This design was run with modified .lib files in place of the original ASAP7 PDK's. Gate delays, capacitances and power were changed (see the excerpt below), so these are not the results of the original ASAP7. The PDK's .lef, .gds and wire RC files are unchanged.

**src/rtl/csi_dbg_pkg.sv**
```systemverilog
// Shared definitions for the CSI-2 statistics monitor.
// Holds the frame/line tracker state encoding, the stat_sel index values
// and the default identification byte returned by the readout.
package csi_dbg_pkg;

  typedef enum logic [1:0] {
    ST_IDLE  = 2'd0,
    ST_FRAME = 2'd1,
    ST_LINE  = 2'd2
  } state_t;

  localparam logic [2:0] STAT_GOOD  = 3'd0;
  localparam logic [2:0] STAT_ERR   = 3'd1;
  localparam logic [2:0] STAT_FRAME = 3'd2;
  localparam logic [2:0] STAT_LINES = 3'd3;
  localparam logic [2:0] STAT_WORDS = 3'd4;
  localparam logic [2:0] STAT_MAXW  = 3'd5;
  localparam logic [2:0] STAT_VIOL  = 3'd6;
  localparam logic [2:0] STAT_ID    = 3'd7;

  localparam logic [7:0] DEFAULT_ID_BYTE = 8'hC5;

endpackage

```
**src/rtl/csi_sat_counter.sv**
```systemverilog
// Saturating up-counter.
// Ports:
//   csi_byte_clk  clock
//   reset         asynchronous, active-high
//   clr           synchronous clear; together with inc it loads 1
//   inc           increment by one, held at all-ones once saturated
//   count         current value
module csi_sat_counter #(
  parameter int CNT_W = 16
) (
  input  logic             csi_byte_clk,
  input  logic             reset,
  input  logic             clr,
  input  logic             inc,
  output logic [CNT_W-1:0] count
);

  localparam logic [CNT_W-1:0] ONE = {{(CNT_W-1){1'b0}}, 1'b1};

  // NOTE: sequential state is always assigned with <= so every register
  // samples the pre-edge values of its neighbours.
  always_ff @(posedge csi_byte_clk or posedge reset) begin
    if (reset) begin
      count <= '0;
    end else if (clr) begin
      count <= inc ? ONE : '0;
    end else if (inc && (count != '1)) begin
      count <= count + ONE;
    end
  end

endmodule

```
**src/rtl/csi_stat_monitor.sv**
```systemverilog
// CSI-2 receive statistics and debug monitor.
// Tracks frame/line geometry, packet checksum results and protocol
// violations in saturating counters, and serves one byte of a selected
// statistic on dbg_byte for debug pins.
// Ports:
//   csi_byte_clk, reset       clock, asynchronous active-high reset
//   enable                    monitor enable; low forces IDLE and freezes counts
//   clear                     synchronous clear of counters and err_seen
//   frame_start, frame_end    single-cycle frame delimiters
//   raw_valid                 pixel word valid; a contiguous high run is a line
//   pkt_good, pkt_err         packet checksum result pulses
//   stat_sel, byte_sel        readout select (statistic, byte lane)
//   dbg_byte                  registered readout byte
//   err_seen                  sticky checksum error / protocol violation flag
//   frame_active              high while inside a frame
module csi_stat_monitor
  import csi_dbg_pkg::*;
#(
  parameter int         CNT_W      = 16,
  parameter int         BYTE_SEL_W = 1,
  parameter logic [7:0] ID_BYTE    = DEFAULT_ID_BYTE
) (
  input  logic                  csi_byte_clk,
  input  logic                  reset,
  input  logic                  enable,
  input  logic                  clear,
  input  logic                  frame_start,
  input  logic                  frame_end,
  input  logic                  raw_valid,
  input  logic                  pkt_good,
  input  logic                  pkt_err,
  input  logic [2:0]            stat_sel,
  input  logic [BYTE_SEL_W-1:0] byte_sel,
  output logic [7:0]            dbg_byte,
  output logic                  err_seen,
  output logic                  frame_active
);

  localparam logic [BYTE_SEL_W:0] NUM_BYTES = (BYTE_SEL_W + 1)'(CNT_W / 8);

  state_t state, state_n;
  logic   run_en, raw_valid_q, raw_rise, in_line;
  logic   line_clr, line_inc, word_load, word_inc, max_clr;
  logic   line_close, frame_close, viol;

  logic [CNT_W-1:0] good_cnt, err_cnt, frame_cnt, viol_cnt, line_cnt, word_cnt;
  logic [CNT_W-1:0] lines_last, words_last, max_words, run_max, close_max;
  logic [CNT_W-1:0] sel_stat, shifted;
  logic [7:0]       rd_byte;

  assign run_en    = enable && !clear;
  assign raw_rise  = raw_valid && !raw_valid_q;
  assign in_line   = (state == ST_LINE);
  assign close_max = (word_cnt > run_max) ? word_cnt : run_max;
  assign frame_active = (state != ST_IDLE);

  // NOTE: every signal driven here gets a default first, so no path leaves
  // one unassigned and no latch is inferred.
  always_comb begin
    state_n     = state;
    line_clr    = 1'b0;
    line_inc    = 1'b0;
    word_load   = 1'b0;
    word_inc    = 1'b0;
    max_clr     = 1'b0;
    line_close  = 1'b0;
    frame_close = 1'b0;
    viol        = 1'b0;
    if (!run_en) begin
      state_n = ST_IDLE;
    end else begin
      case (state)
        ST_IDLE: begin
          if (frame_start) begin
            state_n  = ST_FRAME;
            line_clr = 1'b1;
            max_clr  = 1'b1;
          end else if (frame_end || raw_rise) begin
            viol = 1'b1;
          end
        end
        ST_FRAME, ST_LINE: begin
          // frame_end is handled before frame_start, so a coincident pair
          // closes this frame and opens a fresh one without a violation.
          if (frame_end) begin
            line_close  = in_line;
            frame_close = 1'b1;
            state_n     = ST_IDLE;
          end else if (frame_start) begin
            viol = 1'b1;
          end
          if (frame_start) begin
            state_n  = ST_FRAME;
            line_clr = 1'b1;
            max_clr  = 1'b1;
          end else if (!frame_end) begin
            if (!in_line) begin
              if (raw_valid) begin
                state_n   = ST_LINE;
                line_inc  = 1'b1;
                word_load = 1'b1;
              end
            end else if (raw_valid) begin
              word_inc = 1'b1;
            end else begin
              state_n    = ST_FRAME;
              line_close = 1'b1;
            end
          end
        end
        default: state_n = ST_IDLE;
      endcase
    end
  end

  always_ff @(posedge csi_byte_clk or posedge reset) begin
    if (reset) begin
      state       <= ST_IDLE;
      raw_valid_q <= 1'b0;
      err_seen    <= 1'b0;
      dbg_byte    <= '0;
    end else begin
      state       <= state_n;
      raw_valid_q <= raw_valid;
      dbg_byte    <= rd_byte;
      if (clear) begin
        err_seen <= 1'b0;
      end else if (run_en && (pkt_err || viol)) begin
        err_seen <= 1'b1;
      end
    end
  end

  // Latched geometry of the last completed line/frame and the running max.
  always_ff @(posedge csi_byte_clk or posedge reset) begin
    if (reset) begin
      lines_last <= '0;
      words_last <= '0;
      max_words  <= '0;
      run_max    <= '0;
    end else if (clear) begin
      lines_last <= '0;
      words_last <= '0;
      max_words  <= '0;
      run_max    <= '0;
    end else begin
      if (line_close) words_last <= word_cnt;
      if (frame_close) begin
        lines_last <= line_cnt;
        max_words  <= in_line ? close_max : run_max;
      end
      if (max_clr) begin
        run_max <= '0;
      end else if (line_close) begin
        run_max <= close_max;
      end
    end
  end

  csi_sat_counter #(.CNT_W(CNT_W)) u_good (
    .csi_byte_clk(csi_byte_clk), .reset(reset), .clr(clear),
    .inc(run_en && pkt_good), .count(good_cnt));
  csi_sat_counter #(.CNT_W(CNT_W)) u_err (
    .csi_byte_clk(csi_byte_clk), .reset(reset), .clr(clear),
    .inc(run_en && pkt_err), .count(err_cnt));
  csi_sat_counter #(.CNT_W(CNT_W)) u_frame (
    .csi_byte_clk(csi_byte_clk), .reset(reset), .clr(clear),
    .inc(frame_close), .count(frame_cnt));
  csi_sat_counter #(.CNT_W(CNT_W)) u_viol (
    .csi_byte_clk(csi_byte_clk), .reset(reset), .clr(clear),
    .inc(viol), .count(viol_cnt));
  csi_sat_counter #(.CNT_W(CNT_W)) u_line (
    .csi_byte_clk(csi_byte_clk), .reset(reset), .clr(clear || line_clr),
    .inc(line_inc), .count(line_cnt));
  // word_load clears and increments together, starting a line at one word.
  csi_sat_counter #(.CNT_W(CNT_W)) u_word (
    .csi_byte_clk(csi_byte_clk), .reset(reset), .clr(clear || word_load),
    .inc(word_load || word_inc), .count(word_cnt));

  always_comb begin
    case (stat_sel)
      STAT_GOOD:  sel_stat = good_cnt;
      STAT_ERR:   sel_stat = err_cnt;
      STAT_FRAME: sel_stat = frame_cnt;
      STAT_LINES: sel_stat = lines_last;
      STAT_WORDS: sel_stat = words_last;
      STAT_MAXW:  sel_stat = max_words;
      STAT_VIOL:  sel_stat = viol_cnt;
      default:    sel_stat = '0;
    endcase
    shifted = sel_stat >> {byte_sel, 3'b000};
    if (stat_sel == STAT_ID) begin
      rd_byte = ID_BYTE;
    end else if ({1'b0, byte_sel} >= NUM_BYTES) begin
      rd_byte = '0;
    end else begin
      rd_byte = shifted[7:0];
    end
  end

endmodule

```
**config.mk**
```make
export PLATFORM = asap7
export DESIGN_NAME = csi_stat_monitor
export DESIGN_NICKNAME = d
export VERILOG_FILES = /design/src/rtl/csi_dbg_pkg.sv /design/src/rtl/csi_sat_counter.sv /design/src/rtl/csi_stat_monitor.sv
export SDC_FILE = /design/constraint.sdc
export NUM_CORES = 1
export LEC_CHECK = 0
export BUFFER_PORTS_ARGS = -buffer_cell BUFx2_ASAP7_75t_R
export CELL_PAD_IN_SITES_DETAIL_PLACEMENT = 1
export CELL_PAD_IN_SITES_GLOBAL_PLACEMENT = 1
export CORE_ASPECT_RATIO = 1.1
export CORE_MARGIN = 2
export CORE_UTILIZATION = 52
export CORNER = TC
export CTS_CLUSTER_DIAMETER = 15
export DETAILED_ROUTE_END_ITERATION = 10
export HOLD_SLACK_MARGIN = 5.0
export PLACE_DENSITY_LB_ADDON = 0.1
export SYNTH_ARGS = -nofsm -noshare
export SYNTH_HDL_FRONTEND = slang
export SYNTH_SLANG_ARGS = --single-unit
export TC_NLDM_LIB_FILES = /design/modified/asap7sc7p5t_AO_RVT_TT_nldm_211120.lib /design/modified/asap7sc7p5t_INVBUF_RVT_TT_nldm_220122.lib /design/modified/asap7sc7p5t_OA_RVT_TT_nldm_211120.lib /design/modified/asap7sc7p5t_SIMPLE_RVT_TT_nldm_211120.lib /design/modified/asap7sc7p5t_SEQ_RVT_TT_nldm_220123.lib
```
**constraint.sdc**
```tcl
# times in ps, capacitances in fF
create_clock -name csi_byte_clk -period 780 [get_ports csi_byte_clk]
set_input_delay 78 -clock csi_byte_clk [delete_from_list [all_inputs] [get_ports csi_byte_clk]]
set_output_delay 78 -clock csi_byte_clk [all_outputs]
set_load 1 [all_outputs]
```
**asap7_excerpts/config.mk**
```make
# Some lines of asap7/config.mk
# The design's config.mk overrides what is set with ?=.
export DONT_USE_CELLS          = *x1p*_ASAP7* *xp*_ASAP7*
export DONT_USE_CELLS          += SDF* ICG*
export IO_PLACER_H             ?= M4
export IO_PLACER_V             ?= M5
export MIN_ROUTING_LAYER       ?= M2
export MIN_CLK_ROUTING_LAYER   ?= M4
export MAX_ROUTING_LAYER       ?= M7
```
**asap7_excerpts/tech.lef**
```lef
# Some lines of asap7/lef/asap7_tech_1x_201209.lef
LAYER M2
  TYPE ROUTING ;
  DIRECTION HORIZONTAL ;
  WIDTH 0.018 ;
  PITCH 0.045 0.036 ;
END M2
LAYER M3
  TYPE ROUTING ;
  DIRECTION VERTICAL ;
  PITCH 0.036 ;
  WIDTH 0.018 ;
END M3
LAYER M4
  TYPE ROUTING ;
  DIRECTION HORIZONTAL ;
  PITCH 0.048 ;
  WIDTH 0.024 ;
END M4
LAYER M5
  TYPE ROUTING ;
  DIRECTION VERTICAL ;
  PITCH 0.048 ;
  WIDTH 0.024 ;
END M5
LAYER M6
  TYPE ROUTING ;
  DIRECTION HORIZONTAL ;
  PITCH 0.064 ;
  WIDTH 0.032 ;
END M6
LAYER M7
  TYPE ROUTING ;
  DIRECTION VERTICAL ;
  PITCH 0.064 ;
  WIDTH 0.032 ;
  TYPE ROUTING ;
  DIRECTION VERTICAL ;
END M7
# Some lines of asap7/lef/asap7sc7p5t_28_R_1x_220121a.lef
SITE asap7sc7p5t
  CLASS CORE ;
  SIZE 0.054 BY 0.270 ;
END asap7sc7p5t
```
**asap7_excerpts/setRC.tcl**
```tcl
# Some lines of asap7/setRC.tcl
# Resistance in kohm and capacitance in fF, per um of wire. Final timing uses extracted values instead.
set_layer_rc -layer M2 -resistance 4.62311E-02 -capacitance 1.84542E-01
set_layer_rc -layer M3 -resistance 3.63251E-02 -capacitance 1.53955E-01
set_layer_rc -layer M4 -resistance 2.03083E-02 -capacitance 1.89434E-01
set_layer_rc -layer M5 -resistance 1.93005E-02 -capacitance 1.71593E-01
set_layer_rc -layer M6 -resistance 1.18619E-02 -capacitance 1.76146E-01
set_layer_rc -layer M7 -resistance 1.25311E-02 -capacitance 1.47030E-01
set_wire_rc -signal -resistance 3.23151E-02 -capacitance 1.73323E-01
set_wire_rc -clock -resistance 5.13971E-02 -capacitance 1.44549E-01
```
**asap7_excerpts/modified/cells.lib**
```liberty
/* Modified .lib (not the original ASAP7 values) */
/* An excerpt, not the whole library; the values are the modified ones that the flow read. It holds,
   for a selection of cell families, the type with the most total area after synthesis (run 1). Some
   cells of the worst setup path after synthesis (run 1) are included. Delay tables are given for
   some arcs of that path, cut to the rows and columns near its slews and loads. Where several
   tables fit an arc's edges, the slowest sets its delay; tables that set no delay on this path are
   left out. Further tables are examples, with their first few index points only. Units and nominal
   conditions, the same in each file, are given once. Other cells, attributes and tables are
   omitted. */
/* /design/modified/asap7sc7p5t_AO_RVT_TT_nldm_211120.lib (modified) */
library (asap7sc7p5t_AO_RVT_TT_nldm_211120) {
  delay_model : table_lookup;
  capacitive_load_unit (1,ff);
  leakage_power_unit : "1pW";
  time_unit : "1ps";
  voltage_unit : "1V";
  nom_voltage : 0.7;
  lu_table_template (delay_template_7x7_x1) {
    variable_1 : input_net_transition;
    variable_2 : total_output_net_capacitance;
  }
  cell (AO31x2_ASAP7_75t_R) {
    area : 0.23328;
    leakage_power () {
      value : 127.91;
    }
    pin (Y) {
      direction : output;
      function : "(A1 * A2 * A3) + (B)";
      timing () {
        related_pin : "A1";
        timing_sense : positive_unate;
        timing_type : combinational;
        cell_rise (delay_template_7x7_x1) {
          index_1 ("5, 10");
          index_2 ("1.44, 2.88");
          values ( \
            "16.2547, 19.1551", \
            "17.3187, 20.2131" \
          );
        }
      }
    }
    pin (A1) {
      direction : input;
      capacitance : 1.15186;
    }
    pin (A2) {
      direction : input;
      capacitance : 1.07218;
    }
    pin (A3) {
      direction : input;
      capacitance : 1.06148;
    }
    pin (B) {
      direction : input;
      capacitance : 0.948246;
    }
  }
}
/* /design/modified/asap7sc7p5t_INVBUF_RVT_TT_nldm_220122.lib (modified) */
library (asap7sc7p5t_INVBUF_RVT_TT_nldm_211120) {
  lu_table_template (delay_template_7x7_x1) {
    variable_1 : input_net_transition;
    variable_2 : total_output_net_capacitance;
  }
  cell (BUFx2_ASAP7_75t_R) {
    area : 0.0729;
    leakage_power () {
      value : 80.4913;
    }
    pin (Y) {
      direction : output;
      function : "A";
    }
    pin (A) {
      direction : input;
      capacitance : 0.582364;
    }
  }
  cell (BUFx3_ASAP7_75t_R) {
    area : 0.08748;
    pin (Y) {
      direction : output;
      function : "A";
      timing () {
        related_pin : "A";
        timing_sense : positive_unate;
        timing_type : combinational;
        cell_rise (delay_template_7x7_x1) {
          index_1 ("20, 40");
          index_2 ("5.76, 11.52, 23.04");
          values ( \
            "20.2207, 26.0709, 37.5962", \
            "24.2471, 30.171, 41.684" \
          );
        }
      }
    }
    pin (A) {
      direction : input;
      capacitance : 0.686253;
    }
  }
  cell (INVx1_ASAP7_75t_R) {
    area : 0.04374;
    leakage_power () {
      value : 31.7185;
    }
    pin (Y) {
      direction : output;
      function : "!A";
      timing () {
        related_pin : "A";
        timing_sense : negative_unate;
        timing_type : combinational;
        cell_rise (delay_template_7x7_x1) {
          index_1 ("5, 10");
          index_2 ("0.72, 1.44, 2.88");
          values ( \
            "9.53187, 13.5809, 21.4942", \
            "12.0051, 16.0299, 23.8918" \
          );
        }
      }
    }
    pin (A) {
      direction : input;
      capacitance : 0.483544;
    }
  }
}
/* /design/modified/asap7sc7p5t_OA_RVT_TT_nldm_211120.lib (modified) */
library (asap7sc7p5t_OA_RVT_TT_nldm_211120) {
  lu_table_template (delay_template_7x7_x1) {
    variable_1 : input_net_transition;
    variable_2 : total_output_net_capacitance;
  }
  power_lut_template (power_template_7x7_x1) {
    variable_1 : input_transition_time;
    variable_2 : total_output_net_capacitance;
  }
  cell (OAI21x1_ASAP7_75t_R) {
    area : 0.11664;
    leakage_power () {
      value : 85.4519;
    }
    pin (Y) {
      direction : output;
      function : "(!A1 * !A2) + (!B)";
      timing () {
        related_pin : "B";
        timing_sense : negative_unate;
        timing_type : combinational;
        when : "(!A1 * A2)";
        cell_rise (delay_template_7x7_x1) {
          index_1 ("5, 10, 20");
          index_2 ("1.44, 2.88");
          values ( \
            "9.81758, 13.7759", \
            "12.2697, 16.1478", \
            "16.3277, 21.1314" \
          );
        }
      }
      internal_power () {
        related_pin : "B";
        when : "(!A1 * A2)";
        rise_power (power_template_7x7_x1) {
          index_1 ("5, 10");
          index_2 ("0.72, 1.44, 2.88");
          values ( \
            "0.438621, 0.443332, 0.450901", \
            "0.425844, 0.434377, 0.437478" \
          );
        }
      }
    }
    pin (A1) {
      direction : input;
      capacitance : 1.17914;
    }
    pin (A2) {
      direction : input;
      capacitance : 1.00965;
    }
    pin (B) {
      direction : input;
      capacitance : 1.32573;
    }
  }
}
/* /design/modified/asap7sc7p5t_SIMPLE_RVT_TT_nldm_211120.lib (modified) */
library (asap7sc7p5t_SIMPLE_RVT_TT_nldm_211120) {
  lu_table_template (delay_template_7x7_x1) {
    variable_1 : input_net_transition;
    variable_2 : total_output_net_capacitance;
  }
  power_lut_template (power_template_7x7_x1) {
    variable_1 : input_transition_time;
    variable_2 : total_output_net_capacitance;
  }
  cell (AND3x1_ASAP7_75t_R) {
    area : 0.08748;
    leakage_power () {
      value : 74.5624;
    }
    pin (Y) {
      direction : output;
      function : "(A * B * C)";
      timing () {
        related_pin : "A";
        timing_sense : positive_unate;
        timing_type : combinational;
        cell_rise (delay_template_7x7_x1) {
          index_1 ("5, 10, 20");
          index_2 ("0.72, 1.44");
          values ( \
            "18.3987, 21.5759", \
            "19.4872, 22.7041", \
            "21.8947, 25.0191" \
          );
        }
      }
    }
    pin (A) {
      direction : input;
      capacitance : 0.477702;
    }
    pin (B) {
      direction : input;
      capacitance : 0.447942;
    }
    pin (C) {
      direction : input;
      capacitance : 0.447355;
    }
  }
  cell (MAJx2_ASAP7_75t_R) {
    area : 0.13122;
    leakage_power () {
      value : 161.246;
    }
    pin (Y) {
      direction : output;
      function : "(A * B) + (A * C) + (B * C)";
      timing () {
        related_pin : "A";
        timing_sense : positive_unate;
        timing_type : combinational;
        cell_rise (delay_template_7x7_x1) {
          index_1 ("5, 10, 20");
          index_2 ("1.44, 2.88, 5.76");
          values ( \
            "23.1149, 27.2166, 34.1809", \
            "24.6884, 28.7819, 35.7458", \
            "28.1387, 32.2162, 39.1793" \
          );
        }
      }
    }
    pin (A) {
      direction : input;
      capacitance : 0.645427;
    }
    pin (B) {
      direction : input;
      capacitance : 1.21793;
    }
    pin (C) {
      direction : input;
      capacitance : 1.03573;
    }
  }
  cell (NAND2x1_ASAP7_75t_R) {
    area : 0.08748;
    leakage_power () {
      value : 69.339;
    }
    pin (Y) {
      direction : output;
      function : "(!A) + (!B)";
      timing () {
        related_pin : "A";
        timing_sense : negative_unate;
        timing_type : combinational;
        cell_rise (delay_template_7x7_x1) {
          index_1 ("5, 10, 20");
          index_2 ("0.72, 1.44, 2.88");
          values ( \
            "10.3771, 13.3413, 19.1228", \
            "12.0925, 15.154, 20.9162", \
            "15.7507, 18.7545, 24.5881" \
          );
        }
      }
    }
    pin (A) {
      direction : input;
      capacitance : 1.0694;
    }
    pin (B) {
      direction : input;
      capacitance : 1.06956;
    }
  }
  cell (NOR2x1_ASAP7_75t_R) {
    area : 0.08748;
    leakage_power () {
      value : 76.3184;
    }
    pin (Y) {
      direction : output;
      function : "(!A * !B)";
      timing () {
        related_pin : "B";
        timing_sense : negative_unate;
        timing_type : combinational;
        cell_rise (delay_template_7x7_x1) {
          index_1 ("5, 10");
          index_2 ("0.72, 1.44");
          values ( \
            "10.9325, 14.8467", \
            "12.9189, 16.9301" \
          );
        }
      }
    }
    pin (A) {
      direction : input;
      capacitance : 0.931265;
    }
    pin (B) {
      direction : input;
      capacitance : 0.945977;
    }
  }
  cell (OR3x1_ASAP7_75t_R) {
    area : 0.08748;
    leakage_power () {
      value : 61.2476;
    }
    pin (Y) {
      direction : output;
      function : "(A) + (B) + (C)";
      internal_power () {
        related_pin : "C";
        rise_power (power_template_7x7_x1) {
          index_1 ("5, 10");
          index_2 ("0.72, 1.44");
          values ( \
            "0.114952, 0.119762", \
            "0.110714, 0.115434" \
          );
        }
      }
    }
    pin (A) {
      direction : input;
      capacitance : 0.461377;
    }
    pin (B) {
      direction : input;
      capacitance : 0.431388;
    }
    pin (C) {
      direction : input;
      capacitance : 0.431611;
    }
  }
  cell (OR4x1_ASAP7_75t_R) {
    area : 0.10206;
    pin (Y) {
      direction : output;
      function : "(A) + (B) + (C) + (D)";
      timing () {
        related_pin : "C";
        timing_sense : positive_unate;
        timing_type : combinational;
        cell_fall (delay_template_7x7_x1) {
          index_1 ("10, 20");
          index_2 ("0.72, 1.44");
          values ( \
            "41.4648, 46.0239", \
            "43.7289, 48.3052" \
          );
        }
      }
    }
    pin (A) {
      direction : input;
      capacitance : 0.465016;
    }
    pin (B) {
      direction : input;
      capacitance : 0.430447;
    }
    pin (C) {
      direction : input;
      capacitance : 0.427266;
    }
    pin (D) {
      direction : input;
      capacitance : 0.442441;
    }
  }
  cell (TIEHIx1_ASAP7_75t_R) {
    area : 0.04374;
    leakage_power () {
      value : 1.01713;
    }
    pin (H) {
      direction : output;
      function : "1";
    }
  }
  cell (XNOR2x2_ASAP7_75t_R) {
    area : 0.16038;
    leakage_power () {
      value : 191.595;
    }
    pin (Y) {
      direction : output;
      function : "(A * B) + (!A * !B)";
      timing () {
        related_pin : "B";
        timing_sense : negative_unate;
        timing_type : combinational;
        when : "!A";
        cell_fall (delay_template_7x7_x1) {
          index_1 ("10, 20, 40");
          index_2 ("1.44, 2.88, 5.76");
          values ( \
            "25.2853, 27.8559, 32.0779", \
            "27.1491, 29.7369, 33.9534", \
            "29.9349, 32.5193, 36.7323" \
          );
        }
      }
    }
    pin (A) {
      direction : input;
      capacitance : 0.748944;
    }
    pin (B) {
      direction : input;
      capacitance : 0.724068;
    }
  }
}
/* /design/modified/asap7sc7p5t_SEQ_RVT_TT_nldm_220123.lib (modified) */
library (asap7sc7p5t_SEQ_RVT_TT_nldm_220123) {
  lu_table_template (delay_template_7x7) {
    variable_1 : input_net_transition;
    variable_2 : total_output_net_capacitance;
  }
  power_lut_template (passive_power_template_7x1) {
    variable_1 : input_transition_time;
  }
  cell (DFFASRHQNx1_ASAP7_75t_R) {
    area : 0.37908;
    leakage_power () {
      value : 225.073;
    }
    pin (QN) {
      direction : output;
      function : "IQN";
      timing () {
        related_pin : "CLK";
        timing_sense : non_unate;
        timing_type : rising_edge;
        cell_fall (delay_template_7x7) {
          index_1 ("5, 10, 20");
          index_2 ("2.88, 5.76");
          values ( \
            "57.1337, 68.5485", \
            "58.6036, 70.0183", \
            "61.4603, 72.877" \
          );
        }
      }
    }
    pin (CLK) {
      direction : input;
      capacitance : 0.370319;
      internal_power () {
        when : "(!D * !RESETN * !SETN * !QN)";
        rise_power (passive_power_template_7x1) {
          index_1 ("5, 10, 20");
          values ( \
            "0.285705, 0.282596, 0.277374" \
          );
        }
      }
    }
    pin (D) {
      direction : input;
      capacitance : 0.449343;
    }
    pin (RESETN) {
      direction : input;
      capacitance : 0.591832;
    }
    pin (SETN) {
      direction : input;
      capacitance : 0.86356;
    }
    ff (IQN,IQNN) {
      clear : "!SETN";
      clocked_on : "CLK";
      next_state : "!D";
      preset : "!RESETN";
    }
  }
}
```
# results with the modified .lib
# After elaboration in Yosys (flattened, before gate mapping)
# Cells that the tools add are included.
# totals
elab_cells,142
latchBits,0
reg_bits,172
inputBits,13
rom_bits,0
output_inout_bits,10
ramBits,0
memories,0
# classes
mul,0
addsub,6
shift,1
mux,71
n_reduce_logical,33
bitwise,0
eq_ne,16
n_lt_le_gt_ge,1
div,0
# ops
op,count
16-bit 2-to-1 mux,23
16-bit one-hot mux with 7 select lines,1
"16-bit by 1-bit adder with 16-bit output, second input constant",6
"16-bit inequality test, second input constant",6
1-bit 2-to-1 mux,36
2-bit nonzero test,10
16-bit greater-than comparator,1
2-bit 2-to-1 mux,8
16-bit by 4-bit right shift with 8-bit output,1
"3-bit == test, second input constant",4
1-bit logical AND,11
8-bit 2-to-1 mux,1
"3-bit by 2-bit == test with 1-bit output, second input constant",2
1-bit logical OR,5
2-bit one-hot mux with 2 select lines,1
"3-bit by 1-bit == test with 1-bit output, second input constant",1
3-bit logical NOT,1
"3-bit inequality test, second input constant",1
3-bit nonzero test,1
3-bit OR reduction,1
"2-bit by 1-bit == test with 1-bit output, second input constant",1
"2-bit == test, second input constant",1
1-bit logical NOT,2
2-bit logical NOT,1
2 further kinds,2

# Logic depth before layout (Yosys ltp)
# Gate-level depths: netlist (run 1).
# depth
word_depth,11
ltp_mapped,10
mapped_depth_nobuf,7

# Cells and area by module
# From an unflattened synthesis (run 1), not the netlist that was laid out.
# hier_totals
hier_cells,1154
hier_area_um2,158.310
# modules_own_cells
module,cells_each,n_inst,area_each_um2,seq_area_each_um2
csi_sat_counter,101,6,13.559,6.065
csi_stat_monitor,548,1,76.953,28.810

# Worst setup path before layout (run 1)
# Ideal clock, no wire load.
# synth_timing
kind,register -> register
start,register u_frame.count[0]
end,register u_frame.count[2]
t_required_ps,759.3
t_arrival_ps,344.0
stages_incl_launch_ff,11
period_less_slack_ps,364.7
path_buffers,3
setup_time_ps,20.7
setup_slack_ps,415.3
path_cell_list,DFFASRHQNx1 > OR5x1 > OR3x1 > BUFx2 > OR4x1 > BUFx2 > OAI21x1 > BUFx3 > OR3x1 > XNOR2x2 > NOR2x1
# synth_between
elab_chain_len,3
word_cells_on_any_way,6
cone_classes,add/sub: 1; eq/ne: 1; mux: 2; reduce/logical: 2
# synth_lines
element,line,rtl
"start, declared",csi_sat_counter.sv:15,output logic [CNT_W-1:0] count
"start signal, assigned",csi_sat_counter.sv:26,count <= inc ? ONE : '0;
"start signal, assigned",csi_sat_counter.sv:28,count <= count + ONE;
16-bit by 1-bit adder with 16-bit output / 16-bit inequality test (equally long branches),"csi_sat_counter.sv:28, csi_sat_counter.sv:27",
16-bit 2-to-1 mux / 1-bit logical AND (equally long branches),csi_sat_counter.sv:27,end else if (inc && (count != '1)) begin
16-bit 2-to-1 mux / 2-bit nonzero test (equally long branches),-,
# Parallel ways exist; a longest one is shown, timed or not. The select of a mux whose other input is x is not followed.
# A chain may end at the register's enable or synchronous reset.

# Final worst setup path (run 1)
# layout_timing
start,register u_frame.count[0]
end,register u_frame.count[10]
# Same word-level chain as after synthesis.

# Use of the excerpt's cells after synthesis (run 1)
# synth_cells_by_type
cell,count,area_um2
DFFASRHQNx1,172,65.202
OR3x1,108,9.448
OAI21x1,62,7.232
AO31x2,30,6.998
AND3x1,58,5.074
BUFx2,65,4.738
XNOR2x2,25,4.010
NAND2x1,43,3.762
INVx1,79,3.455
NOR2x1,28,2.449
OR4x1,22,2.245
BUFx3,4,0.350
MAJx2,1,0.131
TIEHIx1,1,0.044
other types (25),287,34.292
total,985,149.430

# Slew, load and delay along the worst setup path after synthesis (run 1)
# Ideal clock, no wire load.
# synth_launch
kind,register -> register
launch_clock_arrival_ps,0.0
# synth_path_arcs
cell,pins,edges,input_transition_ps,fanout,output_load_fF,cell_delay_ps
DFFASRHQNx1,CLK -> QN,rise -> fall,0.0,7,4.68,62.8
OR5x1,A -> Y,fall -> fall,42.2,4,2.62,62.6
OR3x1,C -> Y,fall -> fall,33.4,1,0.58,36.9
BUFx2,A -> Y,fall -> fall,13.0,8,5.02,21.1
OR4x1,C -> Y,fall -> fall,15.9,1,0.58,41.9
BUFx2,A -> Y,fall -> fall,14.9,5,5.45,22.2
OAI21x1,B -> Y,fall -> rise,17.0,3,1.49,15.3
BUFx3,A -> Y,rise -> rise,28.9,10,6.27,22.5
OR3x1,C -> Y,rise -> rise,17.1,2,1.17,22.6
XNOR2x2,B -> Y,rise -> fall,16.0,1,0.94,25.5
NOR2x1,B -> Y,fall -> rise,7.5,1,0.45,10.4
# synth_path_end
t_arrival_ps,344.0
t_required_ps,759.3
setup_slack_ps,415.3

# results with the modified .lib
==> out/results.txt, run 1 <==
Tcrit/Tclk final: 0.614
worst path arrival time: 521 ps
TritonCTS Buffers: 17
IR drop worst, VDD: 1360 uV
CTS tree: done
drt via density: 8.01
status: finished clean
wire per inst: 2.71 microns
standard-cell row count: 65
Final Hold Viols: 0
routed vias: 10200
global-route usage over all layers: 0.0941
fill cell count: 1935
Main synth FF type: DFFASRHQNx1
CTS H-tree lvls: 4
Core ar.: 282 sq um
root buffer cell: BUFx4
Die Width: 20.2 microns
Die Area: 439 sq um
maximum number of pins on one net before global-route repair: 78
Max Clock Freq: 2090 MHz
RD Place Congestion: 0.566
Worst Clk Skew: 5.81 ps
most frequent cells in the layout: 172 x DFFASRHQNx1, 172 x TIEHIx1, 108 x OR3x1
Hold Buf Count CTS: 0
clk sinks: 172
Crit. End Element: flip-flop
static leakage: 78.9 nW
Crit Path Category: reg -> reg
1st-pass router iterations: 4
layout cell share with drive strength beyond 1: 0.257
RSZ-0062 raised after global routing: no
antenna-violating nets left: 0
post-CTS setup buffers: 0
Initial Util: 0.529
DP HPWL: 2510 microns
total global routing overflow: 0
I/O Pins: 23
CTS resizes: 0
post-synth cell types: 39
ys async rst share: 1.00
first-pass GRT wire length: 5340 microns
Hold WC Path Type: in -> reg
Net count, final: 1149
Final Setup Violations: 0
ANT cells: 0
clock tree buffer depth: 2
synth warn: 1
max_slew headroom: 0.366
input/output buffers: 22
drc violations: 0
area delta synth->final: 9.45%
total length of routed wires: 3460 microns
Max Slew Vio Count: 0
vias in the first global route: 9366
fin util: 0.579
initial DRC count: 291
CP required: 823 ps
flops & latches, synth: 172
TNS Setup: 0 ps
critical path peak fanout: 12
Mean Syn Cell Area: 0.152 sq um
fin crit period: 479 ps
Reg clk slew, reported paths: 11 ps
Die Ht: 21.8 microns
sequential area share after synthesis: 0.436
PD cells: 2510 nW/um^2
Tightest Pin Transition: 203 ps
Cell Area, Synth: 149 sq um
Mapped Cells: 985
Worst-Skew Late Latency: 66 ps
Critical Path Source Type: flip-flop
# Max-Cap Violations: 0
==> cells by family after synthesis <==
group | count (synthesis) | synth area share
AO/OA/AOI/OAI | 246 | 0.228
XOR/XNOR | 47 | 0.0504
adder cells (fa/ha/maj) | 1 | 0.000878
buffers and inverters | 149 | 0.0582
flip-flops | 172 | 0.436
other | 1 | 0.000293
AND/OR/NAND/NOR | 369 | 0.226
==> layout make-up <==
cell class	instances	area, sq um	area share
multi-input combinational	663	75.5	0.462
sequential	172	65.2	0.399
tie	172	7.52	0.0460
clock buffer	22	4.59	0.0281
tap	130	3.79	0.0232
inverter	79	3.50	0.0214
timing repair buffer	31	2.39	0.0146
clock inverter	10	1.06	0.00651
==> routing by layer <==
layer	routed length, microns	GRT usage	vias to the layer above
M7	0	0	-
M6	0	0	0
M5	39	0.0146	0
M4	226	0.0141	40
M3	1890	0.207	519
M2	1300	0.218	6041
M1	-	-	3639
==> where the power goes <==
group          internal (W)  switching, W  leakage [nW]  total [W]
clock              0.000112     0.0000928          4.69   0.000205
combinational     0.0000125     0.0000253          55.1  0.0000379
sequential         0.000161    0.00000530          19.1   0.000167
==> synth_stat cells, drive strengths merged, types with 2 or more instances <==
cell,number,share of area
AND2,38,0.022
AND3,58,0.034
AND4,19,0.013
AO21,29,0.017
AO22,4,0.0035
AO221,2,0.0020
AO222,2,0.0023
AO31,30,0.047
AOI21,8,0.0062
AOI211,17,0.020
AOI22,3,0.0029
BUF,70,0.035
DFFASRHQN,172,0.44
INV,79,0.023
NAND2,43,0.025
NAND3,3,0.0041
NOR2,28,0.016
OA21,13,0.0089
OA211,27,0.021
OA22,39,0.038
OAI21,62,0.048
OAI22,7,0.0068
OR2,30,0.018
OR3,110,0.065
OR4,22,0.015
OR5,16,0.012
XNOR2,25,0.027
XOR2,22,0.024
==> critical path, stage by stage, from the launching register on <==
cell and delay (ps):
DFFASRHQNx1 72, OR5x1 68, OR3x1 67, OR4x1 84, OAI21x1 64, OR5x1 58, XNOR2x2 27, NOR2x1 11
==> path summary, 6_finish.rpt <==
check | from | end | slack, ps | cells after the start
min in group asynchronous | reset | u_viol.count[0]$_DFFE_PP0P_ | 32 | 2
setup / recovery | u_frame.count[0]$_DFFE_PP0P_ | u_frame.count[10]$_DFFE_PP0P_ | 301 | 7
max in group asynchronous | reset | u_word.count[0]$_DFFE_PP0P_ | 630 | 3
hold / removal | raw_valid | raw_valid_q$_DFF_PP0_ | 18 | 1
setup reg to reg | u_frame.count[0]$_DFFE_PP0P_ | u_frame.count[10]$_DFFE_PP0P_ | 301 | 7
hold reg to reg | u_viol.count[15]$_DFFE_PP0P_ | u_viol.count[15]$_DFFE_PP0P_ | 51 | 1
==> per-stage QoR <==
stage | cells | setup WS [ps] | total power [W] | hold slack [ps] | instance area (sq um)
2_1_floorplan | 1156 | 176 | 0.000201 | 48.0 | 157
3_3_place_gp | 1247 | 276 | 0.000207 | 50.2 | 158
3_5_place_dp | 1247 | 275 | 0.000207 | 49.9 | 158
4_1_cts | 1279 | 305 | 0.000410 | 15.2 | 164
5_1_grt | 1279 | 291 | 0.000421 | 13.9 | 164
6_report | 1279 | 301 | 0.000410 | 18.2 | 164
Note: power is estimated with default switching activity, not from simulation.
==> inputs of run 2 (changes only) <==
- ABC_AREA: not set -> 1
- clock period: 780 -> 480 ps (I/O delays scaled with it)
# results with the modified .lib
==> out/results.txt, run 2 <==
status: finished clean
initial DRC count: 279
static leakage: 85.8 nW
input/output buffers: 22
total global routing overflow: 0
post-synth cell types: 42
CTS resizes: 0
Die Width: 20.6 microns
post-CTS setup buffers: 0
drt via density: 7.43
first-pass GRT wire length: 5410 microns
area delta synth->final: 9.94%
layout cell share with drive strength beyond 1: 0.176
Crit. End Element: flip-flop
Crit Path Category: reg -> reg
ANT cells: 0
global-route usage over all layers: 0.0906
Hold Buf Count CTS: 2
critical path peak fanout: 19
Tcrit/Tclk final: 0.800
RD Place Congestion: 0.582
max_slew headroom: 0.452
CTS tree: done
Final Hold Viols: 0
clk sinks: 172
PD cells: 3810 nW/um^2
IR drop worst, VDD: 2000 uV
RSZ-0062 raised after global routing: no
most common cell after layout, fill and taps aside: INVx1
Final Setup Violations: 0
TritonCTS Buffers: 17
synth top area cells: DFFASRHQNx1 41%, AO21x1 8.4%, NAND2x1 5.8%, INVx1 5.1%, AND3x1 4.7%
Mapped Cells: 1156
CP required: 529 ps
TNS Setup: 0 ps
Max Clock Freq: 2600 MHz
drc violations: 0
routed vias: 11000
Main synth FF type: DFFASRHQNx1
area fraction in compound gates after synthesis: 0.255
Worst-Skew Late Latency: 67 ps
Die Ht: 22.2 microns
synth warn: 1
share of the synthesized area in the top cell type: 0.414
wire per inst: 2.36 microns
cell taking the most area after synthesis: DFFASRHQNx1
CTS H-tree lvls: 4
Core ar.: 294 sq um
Die Area: 458 sq um
maximum number of pins on one net before global-route repair: 103
root buffer cell: BUFx4
Net count, final: 1343
most common cell in the netlist: INVx1
crit-path cells: INVx1 -> AND2x2 -> INVx4 -> AND3x4 -> INVx2 -> AOI21x1 -> NAND2x1 -> INVx2 -> NAND2x1 -> AND3x1
flops & latches, synth: 172
commonest cells in the netlist: 184 x INVx1, 172 x DFFASRHQNx1, 152 x AO21x1
xor/xnor share of the synthesized area: 0.0336
Crit path largest cell delay: 55 ps
worst path arrival time: 433 ps
standard-cell row count: 66
Tightest Pin Transition: 175 ps
fraction of the mapped netlist area in adder cells: 0
Critical Path Source Type: flip-flop
fin crit period: 384 ps
WHS: 10.6 ps
I/O Pins: 23
Mean Syn Cell Area: 0.136 sq um
Reg clk slew, reported paths: 12 ps
most frequent cells in the layout: 184 x INVx1, 172 x DFFASRHQNx1, 172 x TIEHIx1
Worst Clk Skew: 5.90 ps
1st-pass router iterations: 4
Cell Area, Synth: 157 sq um
main combinational cell family by area after synthesis: compound AO/OA/AOI/OAI gates
ys async rst share: 1.00
vias in the first global route: 10000
Initial Util: 0.535
# Max-Cap Violations: 0
Hold WC Path Type: in -> reg
DP HPWL: 2610 microns
slowest stage cell, crit path: DFFASRHQNx1
clock tree buffer depth: 2
Max Slew Vio Count: 0
simple-gate portion of the synthesized area: 0.213
total length of routed wires: 3490 microns
sequential area share after synthesis: 0.414
antenna-violating nets left: 0
==> run 2: cell types whose count changed in the layout (fill, tap and decap cells not counted), sizes merged, moves of 39 or more <==
| cell | previous run | this run |
|---|---|---|
| AOI21 | 8 | 58 |
| OAI21 | 62 | 9 |
| NAND2 | 43 | 105 |
| OR3 | 110 | 8 |
| AND3 | 58 | 100 |
| INV | 88 | 211 |
| AO22 | 4 | 43 |
| AO21 | 29 | 153 |
==> run 2: final timing paths <==
| kind | from | endpoint | slack, ps | cells past startpoint |
|---|---|---|---|---|
| max | state[1]$_DFFE_PP0P_ | u_line.count[11]$_DFFE_PP0P_ | 96 | 10 |
| min | raw_valid | raw_valid_q$_DFF_PP0_ | 11 | 3 |
| max reg2reg | state[1]$_DFFE_PP0P_ | u_line.count[11]$_DFFE_PP0P_ | 96 | 10 |
| min reg2reg | u_line.count[12]$_DFFE_PP0P_ | u_line.count[12]$_DFFE_PP0P_ | 46 | 1 |
| max in group asynchronous | reset | u_frame.count[5]$_DFFE_PP0P_ | 325 | 3 |
| min in group asynchronous | reset | u_err.count[7]$_DFFE_PP0P_ | 17 | 2 |
==> run 2: report_power, final <==
| group | internal (W) | switching [W] | leakage, nW |
|---|---|---|---|
| combinational | 0.0000191 | 0.0000485 | 62.0 |
| sequential | 0.000258 | 0.00000225 | 19.1 |
| clock | 0.000182 | 0.000150 | 4.65 |
==> run 2: metal layers <==
layer | track usage | up-vias | part of all wire | wire length, microns
M3 | 0.201 | 467 | 0.54 | 1880
M7 | 0 | - | 0 | 0
M1 | - | 4078 | - | -
M5 | 0.0167 | 0 | 0.015 | 54
M4 | 0.0146 | 45 | 0.069 | 239
M6 | 0 | 0 | 0 | 0
M2 | 0.204 | 6365 | 0.38 | 1310
==> run 2: layout make-up <==
class | instances | area (sq um)
tap | 132 | 3.85
clock buffer | 22 | 4.59
multi-input combinational | 734 | 79.0
sequential | 172 | 65.2
fill | 2149 | 121
inverter | 202 | 9.24
clock inverter | 10 | 1.04
timing repair buffer | 31 | 2.62
tie | 172 | 7.52
==> run 2: critical path: cells and delay by family, from the launching register on <==
kind,cells,cell delay (ps)
and+or+nand+nor,5,157
buffers and inverters,4,105
DFF,1,55
AOI/OAI and AO/OA,1,36
==> run 2: kinds of logic after synthesis <==
group / count (synthesis)
AOI/OAI and AO/OA: 349
xor gates and xnor gates: 33
buffers and inverters: 249
DFF: 172
other: 1
and+or+nand+nor: 352
==> run 2: stage by stage <==
step | instances | cell area [sq um] | util | setup WS (ps) | total power (W)
floorplan | 1327 | 165 | - | 176 | 0.000322
global placement | 1440 | 167 | 0.567 | 49.4 | 0.000331
detailed placement | 1440 | 167 | 0.567 | 42.9 | 0.000332
CTS | 1474 | 173 | 0.587 | 98.5 | 0.000662
global route | 1475 | 173 | 0.588 | 77.7 | 0.000679
finish | 1475 | 173 | 0.588 | 95.9 | 0.000660
==> inputs of run 3 (changes only) <==
- ABC_AREA: 1 -> 0
- CORE_UTILIZATION: 52 -> 47
- clock period: 480 -> 350 ps (I/O delays scaled with it)
# results with the modified .lib
==> out/results.txt, run 3 (same netlist as run 1, synthesis figures left out) <==
status: finished clean
vias in the first global route: 9747
CTS resizes: 0
Die Width: 21 microns
Crit. End Element: flip-flop
maximum number of pins on one net before global-route repair: 74
antenna-violating nets left: 0
IR drop worst, VDD: 2820 uV
Initial Util: 0.482
wire per inst: 2.64 microns
root buffer cell: BUFx4
RD Place Congestion: 0.589
M2 GRT Util: 0.210
max_slew headroom: 0.433
clock tree buffer depth: 2
drc violations: 0
Worst-Skew Late Latency: 66 ps
standard-cell row count: 68
GR peak layer: M2
worst path arrival time: 386 ps
Final Setup Violations: 0
Core ar.: 310 sq um
clk sinks: 172
CTS tree: done
M3 Track Usage GR: 0.205
static leakage: 89.4 nW
WHS: 11.3 ps
fin crit period: 339 ps
first-pass GRT wire length: 5550 microns
Max Clock Freq: 2950 MHz
1st-pass router iterations: 4
I/O Pins: 23
Tcrit/Tclk final: 0.967
# Max-Cap Violations: 0
fill cell count: 2126
Pwr Total: 0.000881 W
Crit Path Category: reg -> reg
DP HPWL: 2750 microns
RSZ-0062 raised after global routing: no
critical path peak fanout: 7
Tightest Pin Transition: 181 ps
total length of routed wires: 3640 microns
total global routing overflow: 0
placed instance area: 166 sq um
R2R Setup Slk: 11 ps
Critical Path Source Type: flip-flop
Max Slew Vio Count: 0
Die Ht: 22.7 microns
layout cell share with drive strength beyond 1: 0.311
input/output buffers: 22
Worst Clk Skew: 5.33 ps
Final Hold Viols: 0
drt via density: 7.68
fin area: 172 sq um
TritonCTS Buffers: 17
Reg clk slew, reported paths: 12 ps
M4 global-route usage: 0.0151
initial DRC count: 327
most frequent cells in the layout: 172 x DFFASRHQNx1, 172 x TIEHIx1, 108 x OR3x1
Net count, final: 1244
Hold WC Path Type: in -> reg
area delta synth->final: 14.8%
Die Area: 477 sq um
PD cells: 5140 nW/um^2
routed vias: 10600
CTS H-tree lvls: 4
CP required: 398 ps
ANT cells: 0
global-route usage over all layers: 0.0934
[run 3: cell count changes in the layout (fill, tap and decap cells not counted), moves of 50 or more]
cell,before,now
INVx1,184,80
OAI21x1,9,62
NAND2x1,104,43
AO21x1,152,29
OR3x1,8,108
AOI21x1,58,8
BUFx3,5,94
[run 3: layout make-up]
cell class	count	area (sq um)	share of cell area
flip-flops and latches	172	65.2	0.380
tie cells	172	7.52	0.0439
repair buffers	126	11.0	0.0640
well taps	136	3.97	0.0231
clock buffers	20	4.04	0.0235
multi-input cells	663	75.5	0.440
inverters	79	3.53	0.0206
clock inverters	10	0.773	0.00451
[run 3: path summary, 6_finish.rpt]
check | start | endpoint | cells past startpoint
min | stat_sel[0] | dbg_byte[2]$_DFF_PP0_ | 3
min reg2reg | run_max[4]$_DFFE_PP0P_ | run_max[4]$_DFFE_PP0P_ | 1
max | u_word.count[4]$_DFFE_PP0P_ | u_word.count[8]$_DFFE_PP0P_ | 8
max reg2reg | u_word.count[4]$_DFFE_PP0P_ | u_word.count[8]$_DFFE_PP0P_ | 8
min in group asynchronous | reset | run_max[14]$_DFFE_PP0P_ | 4
max in group asynchronous | reset | u_err.count[2]$_DFFE_PP0P_ | 5
[run 3: per-stage QoR]
step	setup slack (ps)	setup TNS, ps	instances	util
after floorplan	-12.1	-12.1	1156	-
after global placement	11.3	0	1342	0.536
after detailed placement	8.93	0	1342	0.536
after CTS	11.5	0	1376	0.552
after global routing	4.71	0	1378	0.553
final	11.5	0	1378	0.553
[run 3: critical path: stages, from the launching register on]
cell	delay (ps)
DFFASRHQNx1	51
OR5x1	70
OR5x1	72
NAND3x2	19
BUFx3	21
OR3x1	23
OR3x1	29
XNOR2x2	20
AND2x2	15
[run 3: routing by layer]
metal / vias up / routed length (microns)
M7: - / 0
M6: 0 / 0
M5: 0 / 69
M4: 44 / 251
M3: 516 / 1970
M2: 6198 / 1350
M1: 3828 / -
[run 3: repair_timing]
action / CTS / global route
setup buffers: 0 / 1
setup endpoints to repair: 0 / 1
endpoints found under the hold margin: 14 / 3
hold buffers: 4 / 1
[run 3: power by group]
group / switching, W / leakage (nW) / total (W) / internal [W]
combinational: 0.0000649 / 66.2 / 0.000100 / 0.0000355
clock: 0.000197 / 4.09 / 0.000415 / 0.000218
sequential: 0.00000623 / 19.1 / 0.000366 / 0.000360
